[src/rtl/mem_stage_ctrl.sv]
// mem_stage_ctrl
//   Sequences the MEM stage against a variable-latency data memory using a
//   one-outstanding-request req/ack handshake. While an access is pending the
//   upstream pipeline is frozen (o_stall) and MEM/WB is fed bubbles. Accesses
//   that see no ack within TIMEOUT wait cycles are aborted, return zero data
//   and raise a sticky error flag.
//
// Ports
//   clk, rst          clock; synchronous active-high reset
//   i_MEMRead_M       load request from EX/MEM
//   i_MEMWrite_M      store request from EX/MEM (wins if both are set)
//   i_ALU_out         access address
//   i_Data_Write      store data
//   i_mem_ack         one-cycle completion strobe from memory
//   i_mem_rdata       read data, valid with i_mem_ack
//   i_err_clr         clears o_timeout_err
//   o_mem_req         registered request to memory
//   o_mem_we          registered direction, 1 = write
//   o_mem_addr        registered address
//   o_mem_wdata       registered write data
//   o_Read_Data       load result presented to MEM/WB
//   o_stall           combinational freeze for PC, IF/ID, ID/EX, EX/MEM
//   o_bubble          MEM/WB loads a NOP (same timing as o_stall)
//   o_timeout_err     sticky timeout flag
module mem_stage_ctrl #(
    parameter int unsigned DATA_W  = 16,
    parameter int unsigned TIMEOUT = 15
) (
    input  logic              clk,
    input  logic              rst,
    input  logic              i_MEMRead_M,
    input  logic              i_MEMWrite_M,
    input  logic [DATA_W-1:0] i_ALU_out,
    input  logic [DATA_W-1:0] i_Data_Write,
    input  logic              i_mem_ack,
    input  logic [DATA_W-1:0] i_mem_rdata,
    input  logic              i_err_clr,
    output logic              o_mem_req,
    output logic              o_mem_we,
    output logic [DATA_W-1:0] o_mem_addr,
    output logic [DATA_W-1:0] o_mem_wdata,
    output logic [DATA_W-1:0] o_Read_Data,
    output logic              o_stall,
    output logic              o_bubble,
    output logic              o_timeout_err
);

    typedef enum logic [1:0] {
        S_IDLE,
        S_WAIT,
        S_DONE
    } state_t;

    // Counter reaches this value in the last permitted wait cycle.
    localparam logic [7:0] CNT_LAST = 8'(TIMEOUT - 1);

    state_t              state_q, state_d;
    logic                req_q, req_d;
    logic                we_q, we_d;
    logic [DATA_W-1:0]   addr_q, addr_d;
    logic [DATA_W-1:0]   wdata_q, wdata_d;
    logic [DATA_W-1:0]   rdata_q, rdata_d;
    logic                err_q, err_d;
    logic [7:0]          cnt_q, cnt_d;
    logic                access;
    logic                timeout_hit;
    logic                stall_c;

    always_comb begin
        state_d     = state_q;
        req_d       = req_q;
        we_d        = we_q;
        addr_d      = addr_q;
        wdata_d     = wdata_q;
        rdata_d     = rdata_q;
        cnt_d       = cnt_q;
        timeout_hit = 1'b0;
        stall_c     = 1'b0;
        access      = i_MEMRead_M | i_MEMWrite_M;

        case (state_q)
            S_IDLE: begin
                if (access) begin
                    stall_c = 1'b1;
                    addr_d  = i_ALU_out;
                    wdata_d = i_Data_Write;
                    we_d    = i_MEMWrite_M;
                    cnt_d   = '0;
                    req_d   = 1'b1;
                    state_d = S_WAIT;
                end
            end
            S_WAIT: begin
                stall_c = 1'b1;
                cnt_d   = cnt_q + 8'd1;
                // Ack is checked first so a same-cycle ack beats the timeout.
                if (i_mem_ack) begin
                    if (!we_q) begin
                        rdata_d = i_mem_rdata;
                    end
                    req_d   = 1'b0;
                    state_d = S_DONE;
                end else if (cnt_q == CNT_LAST) begin
                    timeout_hit = 1'b1;
                    rdata_d     = '0;
                    req_d       = 1'b0;
                    state_d     = S_DONE;
                end
            end
            S_DONE: begin
                state_d = S_IDLE;
            end
            default: begin
                state_d = S_IDLE;
                req_d   = 1'b0;
            end
        endcase

        // Set has priority over clear.
        err_d = err_q;
        if (timeout_hit) begin
            err_d = 1'b1;
        end else if (i_err_clr) begin
            err_d = 1'b0;
        end
    end

    always_ff @(posedge clk) begin
        if (rst) begin
            state_q <= S_IDLE;
            req_q   <= 1'b0;
            we_q    <= 1'b0;
            addr_q  <= '0;
            wdata_q <= '0;
            rdata_q <= '0;
            err_q   <= 1'b0;
            cnt_q   <= '0;
        end else begin
            state_q <= state_d;
            req_q   <= req_d;
            we_q    <= we_d;
            addr_q  <= addr_d;
            wdata_q <= wdata_d;
            rdata_q <= rdata_d;
            err_q   <= err_d;
            cnt_q   <= cnt_d;
        end
    end

    assign o_stall       = stall_c & ~rst;
    assign o_bubble      = stall_c & ~rst;
    assign o_mem_req     = req_q;
    assign o_mem_we      = we_q;
    assign o_mem_addr    = addr_q;
    assign o_mem_wdata   = wdata_q;
    assign o_Read_Data   = rdata_q;
    assign o_timeout_err = err_q;

endmodule

[config.mk]
export PLATFORM = ihp-sg13g2
export DESIGN_NAME = mem_stage_ctrl
export DESIGN_NICKNAME = d
export VERILOG_FILES = /design/src/rtl/mem_stage_ctrl.sv
export SDC_FILE = /design/constraint.sdc
export NUM_CORES = 1
export LEC_CHECK = 0
export BUFFER_PORTS_ARGS = -buffer_cell sg13g2_buf_2
export CORE_ASPECT_RATIO = 0.6
export CORE_MARGIN = 20
export CORE_UTILIZATION = 55
export DETAILED_ROUTE_END_ITERATION = 10
export MAX_ROUTING_LAYER = Metal4
export PLACE_DENSITY_LB_ADDON = 0.2
export SETUP_SLACK_MARGIN = 0.4
export SYNTH_ARGS = -nofsm -noshare
export SYNTH_HDL_FRONTEND = slang
export SYNTH_SLANG_ARGS = --single-unit
[constraint.sdc]
create_clock -name clk -period 3 [get_ports clk]
set_input_delay 0 -clock clk [delete_from_list [all_inputs] [get_ports clk]]
set_output_delay 0 -clock clk [all_outputs]
set_load 0.005 [all_outputs]
==> results of run 1 <==
-- where the power goes --
part	switching [mW]	total, mW	internal [mW]
sequential	0.0225	1.20	1.17
combinational	0.116	0.240	0.123
clock	0.232	0.636	0.404
-- cells in the final DEF, fill, tap and decap left out, types with 16 or more instances in the layout --
cell	synthesis	layout
buf_2	7	106
nand2_1	84	84
dfrbpq_1	61	61
tiehi	1	61
dlygate4sd3_1	0	57
a21oi_1	40	40
buf_1	13	27
nor2b_1	19	19
o21ai_1	19	19
a22oi_1	18	18
buf_8	2	16
-- sequential cells by signal, summed over array words and instances (netlist names) --
name	flops
o_timeout_err	1
cnt_q	8
o_mem_addr	16
o_Read_Data	16
state_q	2
o_mem_wdata	16
o_mem_we	1
o_mem_req	1
-- per-layer routing --
metal / part of all wire / up-vias
Metal1: - / 1525
Metal2: 0.54 / 1446
Metal3: 0.39 / 141
Metal4: 0.065 / 0
Metal5: 0 / -
-- Yosys cell counts, drive strengths merged --
master / count / area share
nand2: 84 / 0.12
dfrbpq: 61 / 0.58
a21oi: 40 / 0.070
buf: 23 / 0.042
nor2b: 19 / 0.033
o21ai: 19 / 0.033
a22oi: 18 / 0.038
nor2: 12 / 0.019
nor3: 10 / 0.019
nand2b: 6 / 0.011
inv: 4 / 0.0042
and2: 2 / 0.0035
nand3: 2 / 0.0035
nand3b: 2 / 0.0049
nand4: 2 / 0.0042
xnor2: 2 / 0.0056
a21o: 1 / 0.0025
and4: 1 / 0.0028
nor4: 1 / 0.0021
or4: 1 / 0.0032
tiehi: 1 / 0.0014
-- critical path, stage by stage (launching register included) --
cell           delay [ns]
dfrbpq_1             0.24
nand2b_1             0.25
nor3_2               0.12
buf_1                0.21
a22oi_1              0.11
dlygate4sd3_1        0.40
o21ai_1              0.04
dlygate4sd3_1        0.38
-- worst max path at each step --
stage | start | endpoint | slack [ns] | cells past startpoint
CTS | state_q[0] | o_Read_Data[3] | 1.16 | 7
global route | state_q[0] | o_Read_Data[3] | 1.03 | 7
finish | state_q[0] | o_Read_Data[3] | 1.14 | 7
detailed placement | state_q[0] | o_mem_wdata[3] | 1.50 | 8
global placement | state_q[0] | o_mem_wdata[4] | 1.61 | 8
floorplan | cnt_q[3] | o_Read_Data[10] | 2.05 | 5
-- area by class of cell --
class	instances	area, um^2	area share
tie cells	61	443	0.0562
multi-input cells	222	1930	0.245
repair buffers	190	2090	0.265
clock buffers	17	392	0.0497
inverters	4	21.8	0.00276
flip-flops and latches	61	2990	0.379
clock inverters	3	16.3	0.00207
-- metrics by stage --
step	power (mW)	worst slack (ns)	hold WS (ns)	cells	utilization
2_1_floorplan	1.29	2.05	0.106	371	-
3_3_place_gp	1.38	1.61	0.171	481	0.730
3_5_place_dp	1.39	1.50	0.174	481	0.730
4_1_cts	2.06	1.16	0.0289	558	0.879
5_1_grt	2.13	1.03	0.0439	558	0.879
6_report	2.07	1.14	0.0652	558	0.879
-- timing repair --
item	4_1_cts	5_1_grt
endpoints found under the hold margin	53	0
hold buffers	57	0
setup buffers	0	0
-- kinds of logic (layout without fill, tap and decap cells) --
logic type,after synthesis,after routing,synth area share
simple gates,142,142,0.224
other cells,1,61,0.00140
xor+xnor,2,2,0.00562
flops,61,61,0.578
buf+inv,27,214,0.0467
compound gates,78,78,0.144
==> flow_summary.json, run 1 <==
{
  "outcome": "finished with violations",
  "violations": "max-fanout violations",
  "root_buffer": "buf_4",
  "grt_use_metal3": 0.141,
  "p_per_area_nw_per_um2": 263,
  "timing.max_cap.violations": 0,
  "post_drt_wl_per_cell_um": 25.1,
  "cts_resized": 0,
  "leakage_nw": 143,
  "synth_area_um2": 5170,
  "r2r_end": "o_Read_Data[3]",
  "clkTransAtPathRegs_ns": 0.03,
  "gp_congestion": 0.700,
  "period_minus_slack_ns": 1.86,
  "core_area_um2": 8960,
  "clk_latency_ns": 0.33,
  "required_ns": 3.21,
  "hold_path_depth": 4,
  "min_from": "i_MEMRead_M",
  "finalNetCount": 611,
  "cts_made_buffers": 17,
  "n_antenna_cell": 0,
  "ir_worst_vdd_v": 0.00850,
  "seq_area_frac_synth": 0.578,
  "timing.rr.start": "state_q[0]",
  "fin_setup_tns_ns": 0,
  "finalHoldViolCount": 0,
  "r2r_slack_ns": 1.14,
  "final_cell_area_um2": 7880,
  "wl_metal3_mm": 5.53,
  "yosys_warnings": 1,
  "die_width_um": 165,
  "crit_path_start_kind": "flip-flop",
  "finalClockSkew_ns": 0.00532,
  "crit_fanout": 8,
  "fin_crit_sh": 0.621,
  "grt_pass1_wl_mm": 21.3,
  "maxSlewViolCount": 0,
  "cts_num_sinks": 61,
  "rr_worst_depth": 7,
  "holdCritPathClass": "primary input to flip-flop",
  "drv_fanout": 1,
  "routed_wl_mm": 14.0,
  "dr.pass1.iters": 4,
  "clock_path_buffers": 2,
  "worstSetupEndpointType": "flip-flop",
  "fmax_ghz": 0.537,
  "holdPathEnd": "cnt_q[0]",
  "setup_viol_count_final": 0,
  "cts_tree": "built",
  "postSynthCellCount": 311,
  "drive_gt1_frac": 0.229,
  "drt_iter0_drc": 293,
  "grt_use_metal2": 0.282,
  "area_growth_pct": 52.5,
  "grt_max_degree": 17,
  "n_tap_cell": 0,
  "relSlewSlack": 0.833,
  "max_slew.worst_pin.slew_ns": 0.418,
  "antenna_found_initial": 0,
  "post-dp-hpwl_mm": 9.02,
  "die_h_um": 115,
  "ant_nets": 0,
  "grt_overflow_total": 0,
  "syn_avg_cell_area_um2": 16.6,
  "dpl-instance-area_um2": 6540,
  "start_util": 0.577,
  "fillers": 267,
  "yosys_register_bits": 61,
  "drt-vias-per-instance": 5.58,
  "routedLengthmetal2_mm": 7.57,
  "rows": 19,
  "io_buffers": 106,
  "grt_pass1_vias": 3157,
  "vias": 3112,
  "drc": 0,
  "grt.total_usage": 0.143,
  "pin_count": 107,
  "use_metal4": 0.00425,
  "critPathKind": "flip-flop to flip-flop",
  "ys_types": 26,
  "grt.busiest_layer": "Metal2",
  "die_area_um2": 19000,
  "wl_metal4_um": 906,
  "rsz0062_at_grt": "no",
  "critPathArrivalTime_ns": 2.07,
  "htreeDepth": 4
}
(Power assumes the default switching activity.)
==> inputs of run 2 (changes only) <==
CORE_UTILIZATION = 51   (was 55)
clock period = 1.95 ns   (was 3 ns; I/O delays follow)
==> run 2 against run 1 <==
- clock skew hardly changed
- clock-buffer cell count unchanged
- non-clock buffer count grew 1
- sequential power rose by 53%
- routed wire length is 2.5% lower
- critical path depth decreased by 1
- register-to-register slack worse by 0.63 ns
- setup slack lost 0.63 ns
- the run still ends with max-fanout violations unresolved
- final cell count is 0.18% higher
==> flow_summary.json, run 2 (synthesized netlist as in run 1, its figures left out) <==
{
  "outcome": "finished with violations",
  "violations": "max-fanout violations",
  "multi_input_area_um2": 1940,
  "timing.max_cap.violations": 0,
  "ir_worst_vdd_v": 0.0102,
  "routed_wl_mm": 13.7,
  "drt_iter0_drc": 212,
  "rows": 19,
  "crit_fanout": 8,
  "drc": 0,
  "drt-vias-per-instance": 5.34,
  "setup_viol_count_final": 0,
  "leakage_nw": 156,
  "vias": 2983,
  "period_minus_slack_ns": 1.44,
  "rsz0062_at_grt": "no",
  "n_tap_cell": 0,
  "p_per_area_nw_per_um2": 403,
  "final_cell_mix": "buf_2, nand2_1, dfrbpq_1, tiehi, dlygate4sd3_1",
  "required_ns": 2.15,
  "cts_num_sinks": 61,
  "fmax_ghz": 0.692,
  "crit_path_start_kind": "flip-flop",
  "fin_setup_tns_ns": 0,
  "relSlewSlack": 0.837,
  "ant_nets": 0,
  "clk_latency_ns": 0.33,
  "dr.pass1.iters": 4,
  "seqCellArea_um2": 2990,
  "final_common_cell": "buf_2",
  "drive_gt1_frac": 0.233,
  "die_width_um": 170,
  "io_buffers": 106,
  "n_antenna_cell": 0,
  "htreeDepth": 4,
  "grt_pass1_wl_mm": 20.6,
  "grt_max_degree": 17,
  "whs_ns": 0.0500,
  "critPathKind": "flip-flop to flip-flop",
  "core_area_um2": 9310,
  "grt_overflow_total": 0,
  "root_buffer": "buf_4",
  "grt.total_usage": 0.129,
  "start_util": 0.555,
  "wl_metal4_um": 641,
  "die_h_um": 118,
  "drv_fanout": 1,
  "finalHoldViolCount": 0,
  "clkTransAtPathRegs_ns": 0.03,
  "pin_count": 107,
  "holdCritPathClass": "primary input to flip-flop",
  "die_area_um2": 20000,
  "gp_congestion": 0.689,
  "layout.cells.non_filler": 559,
  "area_growth_pct": 52.8,
  "fillers": 336,
  "clock_path_buffers": 2,
  "critPathArrivalTime_ns": 1.64,
  "worstSetupEndpointType": "flip-flop",
  "place_inst": 482,
  "grt_pass1_vias": 3026,
  "maxSlewViolCount": 0,
  "post-dp-hpwl_mm": 9.60,
  "wl_metal3_mm": 5.77,
  "cts_made_buffers": 17,
  "max_slew.worst_pin.slew_ns": 0.409,
  "routedLengthmetal2_mm": 7.24,
  "cts_tree": "built",
  "post_drt_wl_per_cell_um": 24.4,
  "antenna_found_initial": 0,
  "finalNetCount": 612,
  "fin_crit_sh": 0.741,
  "routed.top_layer": "Metal4",
  "finalClockSkew_ns": 0.00554
}
## run 2: report_power, final
| group | switching (mW) | total, mW | internal, mW |
|---|---|---|---|
| Combinational | 0.176 | 0.371 | 0.194 |
| Clock | 0.351 | 0.972 | 0.621 |
| Sequential | 0.0326 | 1.84 | 1.80 |
## run 2: cell type report
| type | count | area share |
|---|---|---|
| Multi-Input combinational cell | 222 | 0.245 |
| Timing Repair Buffer | 191 | 0.266 |
| Sequential cell | 61 | 0.379 |
| Inverter | 4 | 0.00276 |
| Clock inverter | 3 | 0.00207 |
| Tie cell | 61 | 0.0561 |
| Clock buffer | 17 | 0.0496 |
## run 2: what timing repair did
| action | CTS | global route |
|---|---|---|
| hold buffers | 57 | 0 |
| endpoints found under the setup margin | 0 | 4 |
| setup buffers | 0 | 0 |
| gates resized for setup | 0 | 1 |
| hold endpoints to repair | 53 | 0 |
## run 2: critical path, cell delays in order (launching register included)
cell and delay [ns]:
dfrbpq_1 0.20, nand2b_1 0.20, nor3_2 0.14, buf_1 0.20
a22oi_1 0.12, dlygate4sd3_1 0.40, o21ai_1 0.04
## run 2: layer usage
layer,vias to the layer above,GRT usage
Metal1,1529,-
Metal2,1347,0.243
Metal3,107,0.139
Metal4,0,0.000916
Metal5,-,-
## run 2: worst paths after layout
path              depth (start not counted)        endpoint          start  slack (ns)
setup reg to reg                          6  o_Read_Data[0]       o_mem_we        0.51
hold / removal                            4        cnt_q[0]    i_MEMRead_M        0.05
setup / recovery                          6  o_Read_Data[0]       o_mem_we        0.51
hold reg to reg                           2   o_mem_addr[9]  o_mem_addr[9]        0.30
## run 2: stage by stage
step	power (mW)	utilization	setup slack (ns)	area, um^2
2_1_floorplan	1.99	-	0.998	5600
3_3_place_gp	2.13	0.704	0.713	6550
6_report	3.18	0.848	0.505	7890
4_1_cts	3.18	0.848	0.468	7890
3_5_place_dp	2.14	0.704	0.616	6550
5_1_grt	3.28	0.848	0.413	7890
==> inputs of run 3 (changes only) <==
CORE_UTILIZATION = 46   (was 51)
clock period = 1.25 ns   (was 1.95 ns; I/O delays follow)
==> run 3 against run 2 <==
- the run still ends with max-fanout violations unresolved
- combinational power is 140% higher
- largest cell class unchanged
- sequential share of layout area decreased by 5.3 points
- global-route usage rose by 1.0 points
- core utilization rose by 0.45 points
- worst hold slack gained 0.077 ns
- first-iteration DRC count rose by 87%
- via count rose by 20%
- fmax up 24%
- final cell count rose by 9.3%
- critical path type unchanged
- cell area up 17%
==> flow_summary.json, run 3 (synthesized netlist as in run 1, its figures left out) <==
{
  "fin_setup_tns_ns": 0,
  "io_buffers": 106,
  "grt_overflow_total": 0,
  "drc": 0,
  "routed_wl_mm": 18.4,
  "relSlewSlack": 0.894,
  "root_buffer": "buf_4",
  "grt_pass1_wl_mm": 23.2,
  "whs_ns": 0.126,
  "gp_congestion": 0.673,
  "die_h_um": 122,
  "holdCritPathClass": "primary input to flip-flop",
  "drt_iter0_drc": 396,
  "dpl-instance-area_um2": 6680,
  "finalClockSkew_ns": 0.00557,
  "cts_tree": "built",
  "layout.cells.non_filler": 611,
  "rows": 21,
  "critPathArrivalTime_ns": 1.36,
  "drt-vias-per-instance": 5.87,
  "n_tap_cell": 0,
  "clkTransAtPathRegs_ns": 0.04,
  "cts_num_sinks": 61,
  "htreeDepth": 4,
  "rr_worst_depth": 6,
  "setup_viol_count_final": 0,
  "finalNetCount": 653,
  "final_cell_area_um2": 9230,
  "grt_max_degree": 17,
  "violations": "max-fanout violations",
  "crit_fanout": 5,
  "area_growth_pct": 78.5,
  "final_cell_mix": "buf_2, tiehi, dlygate4sd3_1",
  "clk_latency_ns": 0.33,
  "die_area_um2": 21600,
  "die_width_um": 177,
  "drive_gt1_frac": 0.439,
  "power_mw": 5.49,
  "crit_path_start_kind": "flip-flop",
  "critPathKind": "flip-flop to flip-flop",
  "pin_count": 107,
  "timing.max_cap.violations": 0,
  "vias": 3587,
  "timing.rr.start": "cnt_q[2]",
  "max_slew.worst_pin.slew_ns": 0.265,
  "cts_made_buffers": 17,
  "antenna_found_initial": 0,
  "final_common_cell": "buf_2",
  "clock_path_buffers": 2,
  "grt_use_metal3": 0.130,
  "post-dp-hpwl_mm": 9.32,
  "n_antenna_cell": 0,
  "dr.pass1.iters": 5,
  "ir_worst_vdd_v": 0.00859,
  "fin_crit_sh": 0.931,
  "worstSetupEndpointType": "flip-flop",
  "grt.total_usage": 0.139,
  "rsz0062_at_grt": "yes",
  "grt_pass1_vias": 3346,
  "place_inst": 484,
  "endpoint": "cnt_q[7]",
  "leakage_nw": 200,
  "grt.busiest_layer": "Metal2",
  "grt_use_metal2": 0.272,
  "ant_nets": 0,
  "crit_path_start": "cnt_q[2]",
  "drv_fanout": 1,
  "p_per_area_nw_per_um2": 595,
  "r2r_slack_ns": 0.09,
  "maxSlewViolCount": 0,
  "outcome": "finished with violations",
  "core_area_um2": 10800,
  "post_drt_wl_per_cell_um": 30.1,
  "use_metal4": 0.0173,
  "required_ns": 1.44,
  "finalHoldViolCount": 0,
  "r2r_end": "cnt_q[7]",
  "period_minus_slack_ns": 1.16,
  "start_util": 0.478,
  "fmax_ghz": 0.859
}
==> run 3: changes by cell type in the layout (fill, tap and decap cells not counted), sizes merged <==
cell         delta
buf            +55
dlygate4sd3     -3
==> run 3: per-layer routing <==
| layer | vias up | routed length, um |
|---|---|---|
| Metal1 | 1627 | - |
| Metal5 | - | 0 |
| Metal2 | 1678 | 9150 |
| Metal3 | 282 | 6880 |
| Metal4 | 0 | 2350 |
==> run 3: cell type report <==
class | instances | area [um^2]
clock buffer | 28 | 472
timing repair buffer | 232 | 2900
tie | 61 | 443
multi-input combinational | 222 | 2370
inverter | 4 | 21.8
fill | 341 | 1590
sequential | 61 | 3000
clock inverter | 3 | 16.3
==> run 3: repair_timing <==
item                       in CTS  in global routing
setup buffers                  29                 13
pin swaps                      25                 36
hold endpoints to repair       53                  0
cloned                          0                  0
hold buffers                   54                  0
setup endpoints to repair      61                 63
gates resized for setup        73                 69
==> run 3: through the flow <==
step	worst slack, ns	util
2_1_floorplan	0.326	-
3_3_place_gp	0.233	0.617
3_5_place_dp	0.143	0.617
4_1_cts	0.279	0.809
5_1_grt	0.0959	0.853
6_report	0.0860	0.853
==> run 3: power breakdown <==
group,internal (mW),switching (mW)
sequential,2.82,0.0642
clock,1.07,0.639
combinational,0.493,0.411
total,4.38,1.11
==> run 3: worst min path at each step <==
stage / startpoint / end / slack (ns) / cells past startpoint
2_1_floorplan: i_ALU_out[15] / o_mem_addr[15] / 0.10 / 2
3_3_place_gp: i_ALU_out[13] / o_mem_addr[13] / 0.17 / 3
3_5_place_dp: i_ALU_out[14] / o_mem_addr[14] / 0.18 / 3
4_1_cts: rst / o_mem_req / 0.06 / 5
5_1_grt: rst / o_Read_Data[14] / 0.12 / 5
6_report: rst / o_Read_Data[12] / 0.13 / 5
==> run 3: critical path: stages (launching register included) <==
cell	delay (ns)
dfrbpq_2	0.22
buf_1	0.09
nand4_1	0.21
buf_1	0.13
nor4_2	0.17
nand2b_1	0.11
a21oi_1	0.10
